## config.mk

```make
export PLATFORM = ihp-sg13g2
export DESIGN_NAME = cpu_io_bridge
export DESIGN_NICKNAME = d
export VERILOG_FILES = /design/src/rtl/io_pkg.sv /design/src/rtl/sync_fifo.sv /design/src/rtl/cpu_io_bridge.sv
export SDC_FILE = /design/constraint.sdc
export NUM_CORES = 1
export LEC_CHECK = 0
export BUFFER_PORTS_ARGS = -buffer_cell sg13g2_buf_2
export CAP_MARGIN = 10
export CELL_PAD_IN_SITES_DETAIL_PLACEMENT = 1
export CELL_PAD_IN_SITES_GLOBAL_PLACEMENT = 2
export CORE_MARGIN = 18
export CORE_UTILIZATION = 48
export CTS_BUF_LIST = sg13g2_buf_4 sg13g2_buf_8
export DETAILED_ROUTE_END_ITERATION = 8
export PLACE_DENSITY_LB_ADDON = 0.2
export SETUP_SLACK_MARGIN = 0.4
export SLEW_MARGIN = 10
export SYNTH_ARGS = -nofsm -noshare
export SYNTH_HDL_FRONTEND = slang
export SYNTH_HIERARCHICAL = 1
export SYNTH_SLANG_ARGS = --single-unit
```

## constraint.sdc

```tcl
create_clock -name clk -period 3 [get_ports clk]
set_input_delay 0.6 -clock clk [delete_from_list [all_inputs] [get_ports clk]]
set_output_delay 0.6 -clock clk [all_outputs]
set_load 0.03 [all_outputs]
```

## src/rtl/io_pkg.sv

```systemverilog
// Shared definitions for the CPU I/O bridge: data width and interrupt FSM states.
package io_pkg;

  localparam int IO_W = 8;

  typedef enum logic [1:0] {
    IDLE,
    ASSERT,
    SERVICE,
    HOLDOFF
  } intr_state_t;

endpackage

```

## src/rtl/sync_fifo.sv

```systemverilog
// Single-clock FIFO; the caller only issues legal push/pop, so no guarding is done here.
// The head reads as zero whenever the FIFO is empty.
module sync_fifo #(
  parameter int WIDTH = 8,
  parameter int DEPTH = 4
) (
  input  logic                     clk,
  input  logic                     reset,
  input  logic                     push,
  input  logic                     pop,
  input  logic [WIDTH-1:0]         push_data,
  output logic                     full,
  output logic                     empty,
  output logic [$clog2(DEPTH):0]   count,
  output logic [WIDTH-1:0]         head
);

  localparam int PW = $clog2(DEPTH);
  localparam logic [PW:0] DEPTH_CNT = DEPTH[PW:0];

  logic [WIDTH-1:0] mem [DEPTH];
  logic [PW-1:0]    wr_ptr;
  logic [PW-1:0]    rd_ptr;

  always_ff @(posedge clk) begin
    if (reset) begin
      wr_ptr <= '0;
      rd_ptr <= '0;
      count  <= '0;
    end else begin
      if (push) wr_ptr <= wr_ptr + 1'b1;
      if (pop)  rd_ptr <= rd_ptr + 1'b1;
      case ({push, pop})
        2'b10:   count <= count + 1'b1;
        2'b01:   count <= count - 1'b1;
        default: count <= count;
      endcase
    end
  end

  // Storage needs no reset: the head is masked while the FIFO is empty.
  always_ff @(posedge clk) begin
    if (push && !reset) mem[wr_ptr] <= push_data;
  end

  assign full  = (count == DEPTH_CNT);
  assign empty = (count == '0);
  assign head  = empty ? '0 : mem[rd_ptr];

endmodule

```

## src/rtl/cpu_io_bridge.sv

```systemverilog
// Peripheral end of the CPU I/O port: RX buffering with interrupt generation,
// and TX capture of OUT bytes drained to a valid/ready consumer.
module cpu_io_bridge
  import io_pkg::*;
#(
  parameter int RX_DEPTH     = 4,
  parameter int TX_DEPTH     = 4,
  parameter int INTR_PULSE   = 1,
  parameter int INTR_HOLDOFF = 4
) (
  input  logic            clk,
  input  logic            reset,
  input  logic            ext_rx_valid,
  input  logic [IO_W-1:0] ext_rx_data,
  output logic            ext_rx_ready,
  output logic [IO_W-1:0] cpu_in_data,
  input  logic            cpu_in_rd,
  output logic            cpu_interrupt,
  input  logic            intr_en,
  input  logic            cpu_out_wr,
  input  logic [IO_W-1:0] cpu_out_data,
  output logic            ext_tx_valid,
  output logic [IO_W-1:0] ext_tx_data,
  input  logic            ext_tx_ready,
  output logic            rx_overflow,
  output logic            rx_underflow,
  output logic            tx_overflow
);

  localparam logic [7:0] PULSE_INIT  = 8'(INTR_PULSE - 1);
  localparam logic [7:0] HOLD_INIT   = 8'(INTR_HOLDOFF - 1);
  localparam bit         HAS_HOLDOFF = (INTR_HOLDOFF != 0);

  logic                      rx_full;
  logic                      rx_empty;
  logic [$clog2(RX_DEPTH):0] rx_count;
  logic                      rx_push;
  logic                      rx_pop;

  logic                      tx_full;
  logic                      tx_empty;
  logic [$clog2(TX_DEPTH):0] tx_count;
  logic                      tx_push;
  logic                      tx_pop;

  intr_state_t state;
  logic [7:0]  cnt;
  logic        serviced;

  // RX refuses pushes when full even if a pop happens in the same cycle.
  assign ext_rx_ready = !rx_full && !reset;
  assign rx_push      = ext_rx_valid && !rx_full;
  assign rx_pop       = cpu_in_rd && !rx_empty;

  // TX may take a write while full only when the consumer frees a slot that cycle.
  assign ext_tx_valid = !tx_empty;
  assign tx_pop       = ext_tx_ready && (tx_count != '0);
  assign tx_push      = cpu_out_wr && (!tx_full || tx_pop);

  sync_fifo #(.WIDTH(IO_W), .DEPTH(RX_DEPTH)) rx_fifo (
    .clk       (clk),
    .reset     (reset),
    .push      (rx_push),
    .pop       (rx_pop),
    .push_data (ext_rx_data),
    .full      (rx_full),
    .empty     (rx_empty),
    .count     (rx_count),
    .head      (cpu_in_data)
  );

  sync_fifo #(.WIDTH(IO_W), .DEPTH(TX_DEPTH)) tx_fifo (
    .clk       (clk),
    .reset     (reset),
    .push      (tx_push),
    .pop       (tx_pop),
    .push_data (cpu_out_data),
    .full      (tx_full),
    .empty     (tx_empty),
    .count     (tx_count),
    .head      (ext_tx_data)
  );

  always_ff @(posedge clk) begin
    if (reset) begin
      rx_overflow  <= 1'b0;
      rx_underflow <= 1'b0;
      tx_overflow  <= 1'b0;
    end else begin
      if (ext_rx_valid && rx_full)             rx_overflow  <= 1'b1;
      if (cpu_in_rd && rx_empty)               rx_underflow <= 1'b1;
      if (cpu_out_wr && tx_full && !tx_pop)    tx_overflow  <= 1'b1;
    end
  end

  // A pop seen while the pulse is still high is remembered so the FSM skips SERVICE.
  always_ff @(posedge clk) begin
    if (reset) begin
      state         <= IDLE;
      cnt           <= 8'd0;
      cpu_interrupt <= 1'b0;
      serviced      <= 1'b0;
    end else begin
      case (state)
        IDLE: begin
          if (intr_en && rx_count != '0) begin
            state         <= ASSERT;
            cnt           <= PULSE_INIT;
            cpu_interrupt <= 1'b1;
            serviced      <= 1'b0;
          end
        end
        ASSERT: begin
          if (rx_pop) serviced <= 1'b1;
          if (cnt == 8'd0) begin
            cpu_interrupt <= 1'b0;
            if (serviced || rx_pop) begin
              state <= HAS_HOLDOFF ? HOLDOFF : IDLE;
              cnt   <= HOLD_INIT;
            end else begin
              state <= SERVICE;
            end
          end else begin
            cnt <= cnt - 8'd1;
          end
        end
        SERVICE: begin
          if (rx_pop) begin
            state <= HAS_HOLDOFF ? HOLDOFF : IDLE;
            cnt   <= HOLD_INIT;
          end
        end
        HOLDOFF: begin
          if (cnt == 8'd0) state <= IDLE;
          else             cnt   <= cnt - 8'd1;
        end
        default: state <= IDLE;
      endcase
    end
  end

endmodule

```

=== Yosys cells after proc, flatten, opt, wreduce, memory -nomap -nowiden ===
Memories as Yosys holds them, arrays and structs flattened. A register that Yosys moved wholly into a read port is not among the register bits.
Cells that the tools add are included.

* Output and inout port bits: 22
* Memories kept: 2
* Bits in registers: 29
* Input bits: 23
* Logic and storage cells: 103
* Bits in writable memories: 64

* Eq/ne operators: 16
* $add $sub $neg: 9
* Reduce and logical (&&, ||, !) cells: 33
* Mux-type cells: 30

{| class="wikitable"
|+ Memory list
! name !! depth !! width !! read ports !! clocked after Yosys merged registers in !! wr ports !! line !! text
|-
| rx_fifo.mem || 4 || 8 || 1 || 1 || 1 || sync_fifo.sv:21 || <nowiki>logic [WIDTH-1:0] mem [DEPTH];</nowiki>
|-
| tx_fifo.mem || 4 || 8 || 1 || 1 || 1 || sync_fifo.sv:21 ||
|}

{| class="wikitable"
|+ Operator list
! operator !! count
|-
| two-way mux 8 bit || 7
|-
| case mux 8 bit (4 select lines) || 1
|-
| two-way mux 2 bit || 8
|-
| logical AND 1 bit || 12
|-
| case mux 3 bit (2 select lines) || 2
|-
| two-way mux 1 bit || 9
|-
| adder 2 x 1 -> 2 bit (second input constant) || 4
|-
| == test 2 bit (second input constant) || 4
|-
| logical NOT 8 bit || 1
|-
| != test 2 bit (second input constant) || 4
|-
| case mux 2 bit (4 select lines) || 1
|-
| AND reduction 4 bit || 2
|-
| subtractor 8 x 1 -> 8 bit (second input constant) || 1
|-
| adder 3 x 1 -> 3 bit (second input constant) || 2
|-
| == test 2 x 1 -> 1 bit (second input constant) || 3
|-
| == test 3 bit (second input constant) || 2
|-
| logical NOT 1 bit || 6
|-
| logical NOT 3 bit || 2
|-
| AND reduction 3 bit || 2
|-
| nonzero test 2 bit || 3
|-
| nonzero test 3 bit || 2
|-
| subtractor 3 x 1 -> 3 bit (second input constant) || 2
|-
| != test 2 x 1 -> 1 bit (second input constant) || 2
|-
| case mux 1 bit (2 select lines) || 2
|-
| 3 further kinds || 4
|}

=== Logic depth before layout (Yosys ltp) ===
Gate-level depths: netlist of the first run.

* Word-level depth: 7
* Depth in mapped cells: 7
* Depth with buffers taken out: 6

=== Modules after synthesis ===
Netlist of the first run, hierarchy kept.

{| class="wikitable"
|+ Modules (own cells, without submodules)
! module !! times used !! sequential area each (µm²) !! area each (µm²) !! cells an instance
|-
| sync_fifo || 2 || 2008.5 || 3421.9 || 130
|-
| cpu_io_bridge || 1 || 734.8 || 1496.8 || 96
|}

=== Least setup slack after synthesis of the first run ===
No wires, ideal clock.

* Kind: in2out
* Start: in reset
* End: out ext_rx_ready
* Cell stages on the path: 2
* Arrival time: 0.964 ns
* Setup slack: 1.436 ns
* Path buffers: 1
* Required time: 2.400 ns
* Cells stage by stage: buf_1 -> nor2_1

* Longest elaborated chain between the ends: 2

{| class="wikitable"
|+ RTL lines
! item !! line !! text
|-
| start: declaration || cpu_io_bridge.sv:12 || <nowiki>input logic reset,</nowiki>
|-
| logical NOT 1 bit || cpu_io_bridge.sv:51 || <nowiki>assign ext_rx_ready = !rx_full && !reset;</nowiki>
|-
| logical AND 1 bit || cpu_io_bridge.sv:51 ||
|-
| end: declaration || cpu_io_bridge.sv:15 || <nowiki>output logic ext_rx_ready,</nowiki>
|}

No other way between the ends.

==> results of run 1 <==
[logic make-up after synthesis]
group / synth area share (%)
compound gates: 3.52
xor+xnor: 2.26
buf+inv: 2.39
mux: 22.8
simple gates: 11.8
flops: 57.0
other cells: 0.261
[through the flow]
| step | area (um^2) | utilization, % | setup slack [ns] | hold slack [ns] |
|---|---|---|---|---|
| finish | 9850 | 58.3 | 1.07 | 0.285 |
| global route | 9850 | 58.3 | 0.981 | 0.303 |
| CTS | 9850 | 58.3 | 1.04 | 0.289 |
| detailed placement | 9380 | 55.5 | 1.07 | 0.278 |
| global placement | 9380 | 55.5 | 1.12 | 0.270 |
| floorplan | 9020 | - | 1.44 | 0.250 |
[cell type report]
type / instances / share of cell area [%]
Sequential cell: 97 / 48.2
Multi-Input combinational cell: 233 / 34.2
Tie cell: 97 / 7.15
Timing Repair Buffer: 56 / 4.94
Clock buffer: 17 / 3.98
Clock inverter: 15 / 0.829
Inverter: 12 / 0.663
[worst paths after layout]
check | from | endpoint | slack, ns | cells after the start
setup reg to reg | tx_fifo/count[0]$_SDFFE_PP0P_ | tx_fifo/mem[0][0]$_DFFE_PP_ | 1.36 | 6
setup / recovery | register | cpu_in_data[1] | 1.07 | 3
hold / removal | cnt[7]$_SDFFE_PP0P_ | cnt[7]$_SDFFE_PP0P_ | 0.28 | 2
hold reg to reg | cnt[7]$_SDFFE_PP0P_ | cnt[7]$_SDFFE_PP0P_ | 0.28 | 2
[per-layer routing]
layer / global-route usage [%] / up-vias / share of wire (%)
Metal3: 9.68 / 4 / 41
Metal4: 0 / 0 / 0.21
Metal1: - / 1588 / -
Metal5: 0 / - / 0
Metal2: 18.3 / 1258 / 59
[cell usage in the layout, fill, tap and decap left out, types with 10 or more instances in the layout]
cell | synthesis | layout
sg13g2_inv_1 | 12 | 27
sg13g2_nor2_1 | 31 | 31
sg13g2_buf_2 | 3 | 44
sg13g2_o21ai_1 | 10 | 10
sg13g2_tiehi | 3 | 97
sg13g2_buf_1 | 5 | 12
sg13g2_mux4_1 | 16 | 16
sg13g2_nor2b_1 | 27 | 27
sg13g2_dfrbpq_1 | 97 | 97
sg13g2_nor3_2 | 11 | 11
sg13g2_a21oi_1 | 13 | 13
sg13g2_buf_8 | 3 | 16
sg13g2_mux2_1 | 70 | 70
[power by group]
part           switching (mW)  internal (mW)  total (mW)
logic                   0.593          0.753        1.35
clock network           0.335          0.418       0.753
registers               0.263           2.43        2.69
total                    1.19           3.60        4.79
[critical path, cell delays in order (launching register included)]
cell and delay (ns):
sg13g2_dfrbpq_1 0.46, sg13g2_mux4_1 0.33, sg13g2_nor2b_1 0.08, sg13g2_buf_2 0.12
[flip-flops by register name (all words and copies together), names as in the netlist, 2 cells and up, named ones only]
name            flops
tx_fifo/rd_ptr      2
tx_fifo/mem        32
rx_fifo/wr_ptr      2
tx_fifo/wr_ptr      2
tx_fifo/count       3
rx_fifo/mem        32
cnt                 8
rx_fifo/count       3
rx_fifo/rd_ptr      2
state               2
==> Implementation_results.wiki, run 1 <==
{| class="wikitable"
! Metric !! Value
|-
| Run status || finished, violations left
|-
| Violations in the final reports || max-fanout violations
|-
| Die boundary width || 168 um
|-
| Max-cap violations || 0
|-
| Static leakage || 450 nW
|-
| Setup tns final || 0 ns
|-
| Maximum clock frequency || 519 MHz
|-
| DR vias || 2850
|-
| Syn Area/Cell || 23.4 um^2
|-
| Post-synth top area cell || sg13g2_dfrbpq_1
|-
| Clock-pin slew on the worst setup and hold paths || 0.04 ns
|-
| Pin count of the biggest net entering global routing || 17
|-
| Height of the chip || 168 um
|-
| DP Cell Count || 495
|-
| IR drop worst, VDD || 0.00439 V
|-
| Slew margin rel. || 81.2%
|-
| Critical-path maximum fanout || 8
|-
| Combined global-route utilization of all metal layers || 6.74%
|-
| Initial antenna violation count || 0
|-
| First-pass GRT wire length || 21400 um
|-
| Sum of Metal4 wire segment lengths after detailed routing || 27 um
|-
| Hold buffer count at CTS || 0
|-
| Clock skew || 0.00408 ns
|-
| Largest cells by area after synthesis || sg13g2_dfrbpq_1 57%, sg13g2_mux2_1 15%, sg13g2_mux4_1 7.3%
|-
| Post CTS Setup Buffer Count || 0
|-
| Latest clock arrival within the worst-skew pair || 0.34 ns
|-
| Leading cell type by number of instances after synthesis || sg13g2_dfrbpq_1
|-
| Required time at the endpoint of the critical path || 2.40 ns
|-
| Crit share post-route || 64.2%
|-
| Final weighted congestion in routability-driven placement || 0.480
|-
| PnR Total Power || 4.79 mW
|-
| Number of max-slew violations in the final report || 0
|-
| Power per standard cell area || 487 mW/mm^2
|-
| Antenna diode count || 0
|-
| Post-Syn Area || 0.00834 mm^2
|-
| Wire length on Metal3 || 5340 um
|-
| Well-tap cell count || 0
|-
| Worst setup path class || register to output port
|-
| Clock tree from TritonCTS || done
|-
| Pre-Repair DR Iteration Count || 4
|-
| Fraction of layout cells with a size suffix above 1 || 15.2%
|-
| Root cell of the clock tree || sg13g2_buf_4
|-
| Setup crit start kind || register
|-
| Unrepaired setup endpoints after global routing || false
|-
| Sequential share of the synthesized area || 57.0%
|-
| Synth cell count leaders || 97 x sg13g2_dfrbpq_1, 70 x sg13g2_mux2_1, 31 x sg13g2_nor2_1
|-
| Initial standard-cell utilization of the core || 49.3%
|-
| Half-perimeter wire length after detailed placement || 9850 um
|-
| H-tree level count || 4
|-
| Final Hold Viols || 0
|-
| Pins over their fanout limit || 1
|-
| Via density per instance || 5.41
|-
| Number of global-route vias before repair || 3232
|-
| Post-synthesis cell type count || 31
|-
| Final net count || 537
|-
| Synthesized flop and latch total || 97
|-
| Buffers added on ports || 44
|-
| Final-report setup violation count || 0
|-
| Clk sinks || 97
|-
| Multi-input logic area || 0.00337 mm^2
|-
| Drt first-iter violations || 72
|-
| Inserted Clock Buffers || 17
|-
| Final instance count without filler cells || 527
|-
| Top cell type's share of synthesized area || 57.0%
|-
| Worst setup EP type || output port
|-
| Number of placement rows || 34
|-
| Post-synthesis instance total || 356
|-
| Slew at the pin closest to its max-slew limit || 0.471 ns
|-
| Remaining global-route overflow || 0
|-
| Filler instances || 1035
|-
| Data arrival time at the worst-slack endpoint || 1.33 ns
|-
| Number of warning messages in the yosys log || 5
|-
| Clock tree buffer depth || 2
|-
| Wl on Metal2 || 7790 um
|-
| Worst Hold Class || register to register
|-
| Growth of design area from synthesis to finish || 18.1%
|-
| Core region area || 0.0169 mm^2
|-
| Remaining antenna violation count after routing || 0
|-
| Num ports || 45
|-
| Die area || 0.0282 mm^2
|-
| Final min period || 1.93 ns
|-
| Routed wirelength normalized by instance count || 25.0 um
|-
| Number of design rule violations left after detail routing || 0
|-
| Area of all sequential standard cells || 0.00475 mm^2
|-
| Dominant register cell in the synthesized netlist || sg13g2_dfrbpq_1
|-
| DRT Wirelength || 13200 um
|-
| Post-CTS resize count || 0
|}
Note: power is estimated with default switching activity, not from simulation.
==> run 2, diff against run 1 <==
Settings changed: CORE_UTILIZATION 48 to 44.
Clock period 3 ns to 2 ns, I/O delays scaled along.
==> run 2 against run 1 <==
  * The run still ends with max-fanout violations unresolved
  * Die area up 7.1%
  * Hold slack got worse by 0.042 ns
  * Combinational power rose by 60%
  * Final area grew 2.0%
  * Flip-flop and latch count is the same
  * Via count grew 2.0%
  * Clock-buffer cell count stayed put
  * Worst setup slack lost 0.57 ns
  * Sequential share of layout area is 0.86 points lower
  * Register-to-register slack lost 0.78 ns
  * Sequential power rose by 48%
==> Implementation_results.wiki, run 2 (synthesis results as in run 1) <==
{| class="wikitable"
! Metric !! Value
|-
| Wl on Metal2 || 7450 um (was 7790 um)
|-
| Leading registers by flop count || rx_fifo/mem (32), tx_fifo/mem (32), cnt (8) (unchanged)
|-
| Latest clock arrival within the worst-skew pair || 0.34 ns (about the same)
|-
| Clock tree buffer depth || 2 (unchanged)
|-
| Final weighted congestion in routability-driven placement || 0.468 (was 0.480)
|-
| Maximum clock frequency || 668 MHz
|-
| Die area || 0.0302 mm^2 (was 0.0282 mm^2)
|-
| Commonest cells after routing, fill and taps aside || 97 x sg13g2_tiehi, 93 x sg13g2_dfrbpq_1, 70 x sg13g2_mux2_1 (was 97 x sg13g2_dfrbpq_1, 97 x sg13g2_tiehi, 70 x sg13g2_mux2_1)
|-
| Smallest setup slack after layout || 0.504 ns (was 1.07 ns)
|-
| Worst setup path class || register to output port (unchanged)
|-
| Critical-path maximum fanout || 5 (was 8)
|-
| Setup tns final || 0 ns (unchanged)
|-
| Setup crit start kind || register (unchanged)
|-
| IR drop worst, VDD || 0.00411 V (was 0.00439 V)
|-
| Number of placement rows || 36 (was 34)
|-
| Crit share post-route || 74.8%
|-
| Remaining antenna violation count after routing || 0 (unchanged)
|-
| Wire length on Metal3 || 5780 um (was 5340 um)
|-
| Static leakage || 549 nW (was 450 nW)
|-
| Power per standard cell area || 723 mW/mm^2 (was 487 mW/mm^2)
|-
| Multi-input logic area || 0.00337 mm^2 (unchanged)
|-
| Slew at the pin closest to its max-slew limit || 0.362 ns (was 0.471 ns)
|-
| CP max-delay cell || sg13g2_dfrbpq_2 (was sg13g2_dfrbpq_1)
|-
| Final net count || 550 (was 537)
|-
| Half-perimeter wire length after detailed placement || 9710 um (was 9850 um)
|-
| Final min period || 1.50 ns
|-
| Initial standard-cell utilization of the core || 44.6% (was 49.3%)
|-
| Total placed instance area || 0.00942 mm^2 (was 0.00938 mm^2)
|-
| Worst-case setup slack after placement || 0.437 ns (was 1.07 ns)
|-
| Max-cap violations || 0 (unchanged)
|-
| First-pass GRT wire length || 21200 um (was 21400 um)
|-
| Num ports || 45 (unchanged)
|-
| Sum of Metal4 wire segment lengths after detailed routing || 28 um (was 27 um)
|-
| Delay of the slowest cell on the worst path || 0.21 ns (was 0.46 ns)
|-
| Number of max-slew violations in the final report || 0 (unchanged)
|-
| Finished layout cell area || 0.0100 mm^2 (was 0.00985 mm^2)
|-
| Highest routed metal layer || Metal4 (unchanged)
|-
| Unrepaired setup endpoints after global routing || false (unchanged)
|-
| Clock-pin slew on the worst setup and hold paths || 0.04 ns (about the same)
|-
| Final-report setup violation count || 0 (unchanged)
|-
| Slew margin rel. || 85.6% (was 81.2%)
|-
| Run status || finished, violations left (unchanged)
|-
| Remaining global-route overflow || 0 (unchanged)
|-
| Most frequent standard cell in the layout excluding fill and tap cells || sg13g2_tiehi
|-
| Antenna diode count || 0 (unchanged)
|-
| DRT Wirelength || 13300 um (was 13200 um)
|-
| Fraction of layout cells with a size suffix above 1 || 16.9% (was 15.2%)
|-
| Initial antenna violation count || 0 (unchanged)
|-
| Violations in the final reports || max-fanout violations (unchanged)
|-
| Via density per instance || 5.39 (was 5.41)
|-
| Root cell of the clock tree || sg13g2_buf_4 (unchanged)
|-
| Worst setup EP type || output port (unchanged)
|-
| Pre-Repair DR Iteration Count || 4 (unchanged)
|-
| Well-tap cell count || 0 (unchanged)
|-
| Drt first-iter violations || 78 (was 72)
|-
| Worst Hold Class || input pin to register (was register to register)
|-
| Data arrival time at the worst-slack endpoint || 1.10 ns (was 1.33 ns)
|-
| Die boundary width || 174 um (was 168 um)
|-
| Clk sinks || 97 (unchanged)
|-
| Hold buffer count at CTS || 0 (unchanged)
|-
| Clock skew || 0.00394 ns (was 0.00408 ns)
|-
| Area of all sequential standard cells || 0.00476 mm^2 (was 0.00475 mm^2)
|-
| DR vias || 2908 (was 2850)
|-
| Pin count of the biggest net entering global routing || 17 (unchanged)
|-
| Number of design rule violations left after detail routing || 0 (unchanged)
|-
| Combined global-route utilization of all metal layers || 6.16% (was 6.74%)
|-
| Number of global-route vias before repair || 3213 (was 3232)
|-
| Inserted Clock Buffers || 17 (unchanged)
|-
| Routed wirelength normalized by instance count || 24.5 um (was 25.0 um)
|-
| Required time at the endpoint of the critical path || 1.60 ns (was 2.40 ns)
|-
| H-tree level count || 4 (unchanged)
|-
| Core region area || 0.0187 mm^2 (was 0.0169 mm^2)
|-
| Clock tree from TritonCTS || done (unchanged)
|-
| Growth of design area from synthesis to finish || 20.4% (was 18.1%)
|-
| CP Cell Sequence || buf_8 -> mux4_1 -> nor2b_1 -> buf_2 (was mux4_1 -> nor2b_1 -> buf_2)
|-
| Pins over their fanout limit || 1 (unchanged)
|-
| Filler instances || 1171 (was 1035)
|-
| Buffers added on ports || 44 (unchanged)
|-
| Final Hold Viols || 0 (unchanged)
|-
| Height of the chip || 174 um (was 168 um)
|}
[run 2: report_power, final]
part / total [mW] / switching, mW / internal, mW
Combinational: 2.16 / 0.972 / 1.19
Sequential: 3.97 / 0.320 / 3.65
Clock: 1.13 / 0.499 / 0.627
[run 2: cell type report]
type	count	share of cell area, %
multi-input combinational	233	33.5
tie	97	7.01
timing repair buffer	69	6.70
clock buffer	17	3.90
clock inverter	15	0.813
inverter	12	0.650
sequential	97	47.4
[run 2: routing by layer]
metal / vias up / global-route usage, %
Metal1: 1611 / -
Metal2: 1288 / 15.9
Metal3: 9 / 9.55
Metal5: - / 0
Metal4: 0 / 0
[run 2: through the flow]
step	hold slack, ns	instances	utilization [%]	power [mW]
after floorplan	0.250	450	-	5.57
after global placement	0.268	501	50.4	6.05
after detailed placement	0.272	501	50.4	6.11
after CTS	0.226	533	53.0	7.26
after global routing	0.214	540	53.8	7.64
final	0.242	540	53.8	7.26
[run 2: worst max-delay path: cells and delay by family, from the launching register on]
family / cells / cell delay, ns
buf+inv: 2 / 0.24
mux: 1 / 0.20
simple gates: 1 / 0.11
flops: 1 / 0.21
[run 2: path summary, 6_finish.rpt]
kind / start / endpoint / slack, ns / depth (start not counted)
worst max-delay path: register / ext_tx_data[4] / 0.50 / 4
worst min-delay path: cpu_in_rd / rx_underflow$_SDFFE_PP0P_ / 0.24 / 3
worst max register to register: rx_fifo/count[0]$_SDFFE_PP0P_ / rx_fifo/mem[0][1]$_DFFE_PP_ / 0.58 / 7
worst min register to register: rx_underflow$_SDFFE_PP0P_ / rx_underflow$_SDFFE_PP0P_ / 0.28 / 2
[run 2: timing repair]
item,4_1_cts,5_1_grt
gates resized for setup,2,5
pin swaps,0,1
setup endpoints to repair,16,35
setup buffers,0,7
==> run 3, diff against run 2 <==
Settings changed: ABC_AREA from default to 1, CORE_UTILIZATION 44 to 40.
Clock period 2 ns to 1.4 ns, I/O delays scaled along.
==> run 3 against run 2 <==
  * The run still ends with max-fanout violations unresolved
  * First-iteration DRC count up 110%
  * Clock-buffer cell count unchanged
  * Die area grew 15%
  * Total power is 62% higher
  * Clock power rose by 48%
  * Non-clock buffer count is 102 higher
  * Synthesized area is 7.7% higher
  * Largest power group unchanged
==> Implementation_results.wiki, run 3 <==
{| class="wikitable"
! Metric !! Value
|-
| Share of total power in sequential cells || 47.1% (was 54.7%)
|-
| Dominant register cell in the synthesized netlist || sg13g2_dfrbpq_1 (unchanged)
|-
| Power per standard cell area || 933 mW/mm^2 (was 723 mW/mm^2)
|-
| Worst-case setup slack after placement || 0.0698 ns (was 0.437 ns)
|-
| Leading cell type by number of instances after synthesis || sg13g2_dfrbpq_1 (unchanged)
|-
| Run status || finished, violations left (unchanged)
|-
| Critical R2R Capture || cnt[5]$_SDFFE_PP0P_ (was rx_fifo/mem[0][1]$_DFFE_PP_)
|-
| Post-synthesis cell type count || 27 (was 31)
|-
| Largest cells by area after synthesis || sg13g2_dfrbpq_1 53%, sg13g2_o21ai_1 7.8%, sg13g2_nand2_1 6.9% (was sg13g2_dfrbpq_1 57%, sg13g2_mux2_1 15%, sg13g2_mux4_1 7.3%)
|-
| Height of the chip || 186 um (was 174 um)
|-
| Syn Area/Cell || 15.6 um^2 (was 23.4 um^2)
|-
| Setup tns final || 0 ns (unchanged)
|-
| Wl on Metal2 || 10500 um (was 7450 um)
|-
| End of the critical path || cnt[5]$_SDFFE_PP0P_ (was ext_tx_data[4])
|-
| Commonest cells after routing, fill and taps aside || 97 x sg13g2_tiehi, 86 x sg13g2_dfrbpq_1, 77 x sg13g2_o21ai_1 (was 97 x sg13g2_tiehi, 93 x sg13g2_dfrbpq_1, 70 x sg13g2_mux2_1)
|-
| Pin count of the biggest net entering global routing || 17 (unchanged)
|-
| Final design utilization || 57.4% (was 53.8%)
|-
| Required time at the endpoint of the critical path || 1.51 ns (was 1.60 ns)
|-
| Final hold slack || 0.182 ns (was 0.242 ns)
|-
| Clock tree from TritonCTS || done (unchanged)
|-
| Clock tree buffer depth || 2 (unchanged)
|-
| Pre-Repair DR Iteration Count || 4 (unchanged)
|-
| Post-synth top area cell || sg13g2_dfrbpq_1 (unchanged)
|-
| R2R cell count || 13 (was 7)
|-
| Clock-pin slew on the worst setup and hold paths || 0.03 ns (was 0.04 ns)
|-
| Number of warning messages in the yosys log || 5 (unchanged)
|-
| Remaining antenna violation count after routing || 0 (unchanged)
|-
| Internal portion of total power || 8.36 mW (was 5.47 mW)
|-
| Root cell of the clock tree || sg13g2_buf_8 (was sg13g2_buf_4)
|-
| Buffers added on ports || 44 (unchanged)
|-
| Die boundary width || 186 um (was 174 um)
|-
| Switching power of the nets || 3.42 mW (was 1.79 mW)
|-
| Pins over their fanout limit || 1 (unchanged)
|-
| Number of placement rows || 39 (was 36)
|-
| Critical-path maximum fanout || 3 (was 5)
|-
| Most frequent standard cell in the layout excluding fill and tap cells || sg13g2_tiehi (unchanged)
|-
| Sequential share of the synthesized area || 52.9% (was 57.0%)
|-
| Number of max-slew violations in the final report || 0 (unchanged)
|-
| Initial antenna violation count || 0 (unchanged)
|-
| Smallest setup slack after layout || 0.122 ns (was 0.504 ns)
|-
| Crit share post-route || 91.3%
|-
| Worst setup path class || register to register (was register to output port)
|-
| Post-synthesis instance total || 577 (was 356)
|-
| Worst Hold Class || input pin to register (unchanged)
|-
| Worst setup EP type || register (was output port)
|-
| Violations in the final reports || max-fanout violations (unchanged)
|-
| Growth of design area from synthesis to finish || 40.5% (was 20.4%)
|-
| Initial standard-cell utilization of the core || 40.8% (was 44.6%)
|-
| Half-perimeter wire length after detailed placement || 12500 um (was 9710 um)
|-
| Die area || 0.0346 mm^2 (was 0.0302 mm^2)
|-
| Setup slack on the worst flop-to-flop path || 0.12 ns (was 0.58 ns)
|-
| Combined global-route utilization of all metal layers || 7.17% (was 6.16%)
|-
| Setup crit start kind || register (unchanged)
|-
| Final weighted congestion in routability-driven placement || 0.485 (was 0.468)
|-
| Maximum clock frequency || 783 MHz
|-
| Filler instances || 1472 (was 1171)
|-
| Inserted Clock Buffers || 17 (unchanged)
|-
| Num ports || 45 (unchanged)
|-
| Max-cap violations || 0 (unchanged)
|-
| DR vias || 4319 (was 2908)
|-
| Clock skew || 0.00611 ns (was 0.00394 ns)
|-
| DRT Wirelength || 18000 um (was 13300 um)
|-
| Well-tap cell count || 0 (unchanged)
|-
| Antenna diode count || 0 (unchanged)
|-
| Via density per instance || 5.08 (was 5.39)
|-
| Data arrival time at the worst-slack endpoint || 1.39 ns (was 1.10 ns)
|-
| Switching power share of the total || 29.0% (was 24.7%)
|-
| R2R Path Start || rx_fifo/count[1]$_SDFFE_PP0P_ (was rx_fifo/count[0]$_SDFFE_PP0P_)
|-
| Final net count || 861 (was 550)
|-
| Remaining global-route overflow || 0 (unchanged)
|-
| Leading registers by flop count || rx_fifo/mem (32), tx_fifo/mem (32), cnt (8) (unchanged)
|-
| Static leakage || 590 nW (was 549 nW)
|-
| Fraction of layout cells with a size suffix above 1 || 32.7% (was 16.9%)
|-
| Unrepaired setup endpoints after global routing || true (was false)
|-
| Critical Path Start || rx_fifo/count[1]$_SDFFE_PP0P_
|-
| Latest clock arrival within the worst-skew pair || 0.24 ns (was 0.34 ns)
|-
| Final-report setup violation count || 0 (unchanged)
|-
| Drt first-iter violations || 167 (was 78)
|-
| Clk sinks || 97 (unchanged)
|-
| Combinational power share || 38.8% (was 29.7%)
|-
| Wire length on Metal3 || 7490 um (was 5780 um)
|-
| Number of global-route vias before repair || 4694 (was 3213)
|-
| First-pass GRT wire length || 28900 um (was 21200 um)
|-
| Clock share of power || 14.2% (was 15.5%)
|-
| Hold buffer count at CTS || 0 (unchanged)
|-
| Sum of Metal4 wire segment lengths after detailed routing || 73 um (was 28 um)
|-
| H-tree level count || 4 (unchanged)
|-
| IR drop worst, VDD || 0.00971 V (was 0.00411 V)
|-
| Slew margin rel. || 91.2% (was 85.6%)
|-
| Post-Syn Area || 0.00899 mm^2 (was 0.00834 mm^2)
|-
| Final Hold Viols || 0 (unchanged)
|-
| Final min period || 1.28 ns
|-
| Core region area || 0.0220 mm^2 (was 0.0187 mm^2)
|-
| Synthesized flop and latch total || 97 (unchanged)
|-
| Slew at the pin closest to its max-slew limit || 0.220 ns (was 0.362 ns)
|-
| Routed wirelength normalized by instance count || 21.2 um (was 24.5 um)
|-
| Number of design rule violations left after detail routing || 0 (unchanged)
|-
| Top cell type's share of synthesized area || 52.9% (was 57.0%)
|-
| Synth cell count leaders || 97 x sg13g2_dfrbpq_1, 86 x sg13g2_nand2_1, 77 x sg13g2_o21ai_1 (was 97 x sg13g2_dfrbpq_1, 70 x sg13g2_mux2_1, 31 x sg13g2_nor2_1)
|}
[run 3: changes by cell type after synthesis, sizes merged, moves of 33 or more]
cell,before,now
inv,12,65
o21ai,10,77
a21oi,14,64
nand2,8,92
nand2b,5,38
mux2,71,0
[run 3: worst min path at each step]
stage	from	end	slack [ns]	depth (start not counted)
floorplan	tx_fifo/mem[0][5]$_DFFE_PP_	tx_fifo/mem[0][5]$_DFFE_PP_	0.26	2
CTS	reset	rx_overflow$_SDFFE_PP0P_	0.16	2
global route	reset	rx_overflow$_SDFFE_PP0P_	0.16	2
global placement	rx_overflow$_SDFFE_PP0P_	rx_overflow$_SDFFE_PP0P_	0.27	2
detailed placement	rx_overflow$_SDFFE_PP0P_	rx_overflow$_SDFFE_PP0P_	0.28	2
finish	reset	rx_overflow$_SDFFE_PP0P_	0.18	2
[run 3: what timing repair did]
| item | in CTS | in global routing |
|---|---|---|
| endpoints found under the setup margin | 101 | 110 |
| setup buffers | 57 | 19 |
| resized for setup | 159 | 93 |
| pin swaps | 40 | 21 |
[run 3: metal layers]
layer,GRT usage [%],vias up,share of wire (%)
Metal5,0,-,0
Metal4,0,0,0.40
Metal3,11.3,18,42
Metal2,18.2,1910,58
Metal1,-,2391,-
[run 3: critical path, cell delays in order, from the launching register on]
cell and delay, ns:
sg13g2_dfrbpq_2 0.18, sg13g2_nor2_2 0.08, sg13g2_inv_2 0.04, sg13g2_nor2_2 0.10, sg13g2_nor2_2 0.06, sg13g2_nor2_2 0.06, sg13g2_nand2b_1 0.06, sg13g2_nand2_1 0.04
sg13g2_nand4_1 0.14, sg13g2_nand2_2 0.11, sg13g2_buf_8 0.10, sg13g2_nand2_2 0.04, sg13g2_nor2b_2 0.08, sg13g2_nor2b_1 0.05
[run 3: power groups by stage]
stage | logic (mW) | clock network [mW] | registers [mW]
floorplan | 2.23 | 0 | 5.42
finish | 4.57 | 1.67 | 5.54
global placement | 2.81 | 0 | 5.52
global route | 5.00 | 1.82 | 5.63
CTS | 3.93 | 1.70 | 5.52
detailed placement | 2.91 | 0 | 5.55
[run 3: cell type report]
cell class                 count  area (um^2)  area share [%]
timing repair buffer         171         2370            18.8
multi-input combinational    389         3900            30.9
clock buffer                  17          401            3.18
sequential                    97         4770            37.8
tie                           97          704            5.58
clock inverter                15         81.6           0.647
inverter                      65          403            3.19
[run 3: cells by family after synthesis]
kind of cell,share of synthesized area (%)
AND/OR/NAND/NOR,22.4
buffers and inverters,8.84
other,0.242
flip-flops,52.9
XOR/XNOR,1.29
AO/OA/AOI/OAI,14.4
[run 3: metrics by stage]
step	instances	area (um^2)	total power, mW
floorplan	671	9760	7.65
global route	851	12600	12.5
finish	851	12600	11.8
global placement	743	10100	8.34
detailed placement	743	10100	8.47
CTS	832	11900	11.2
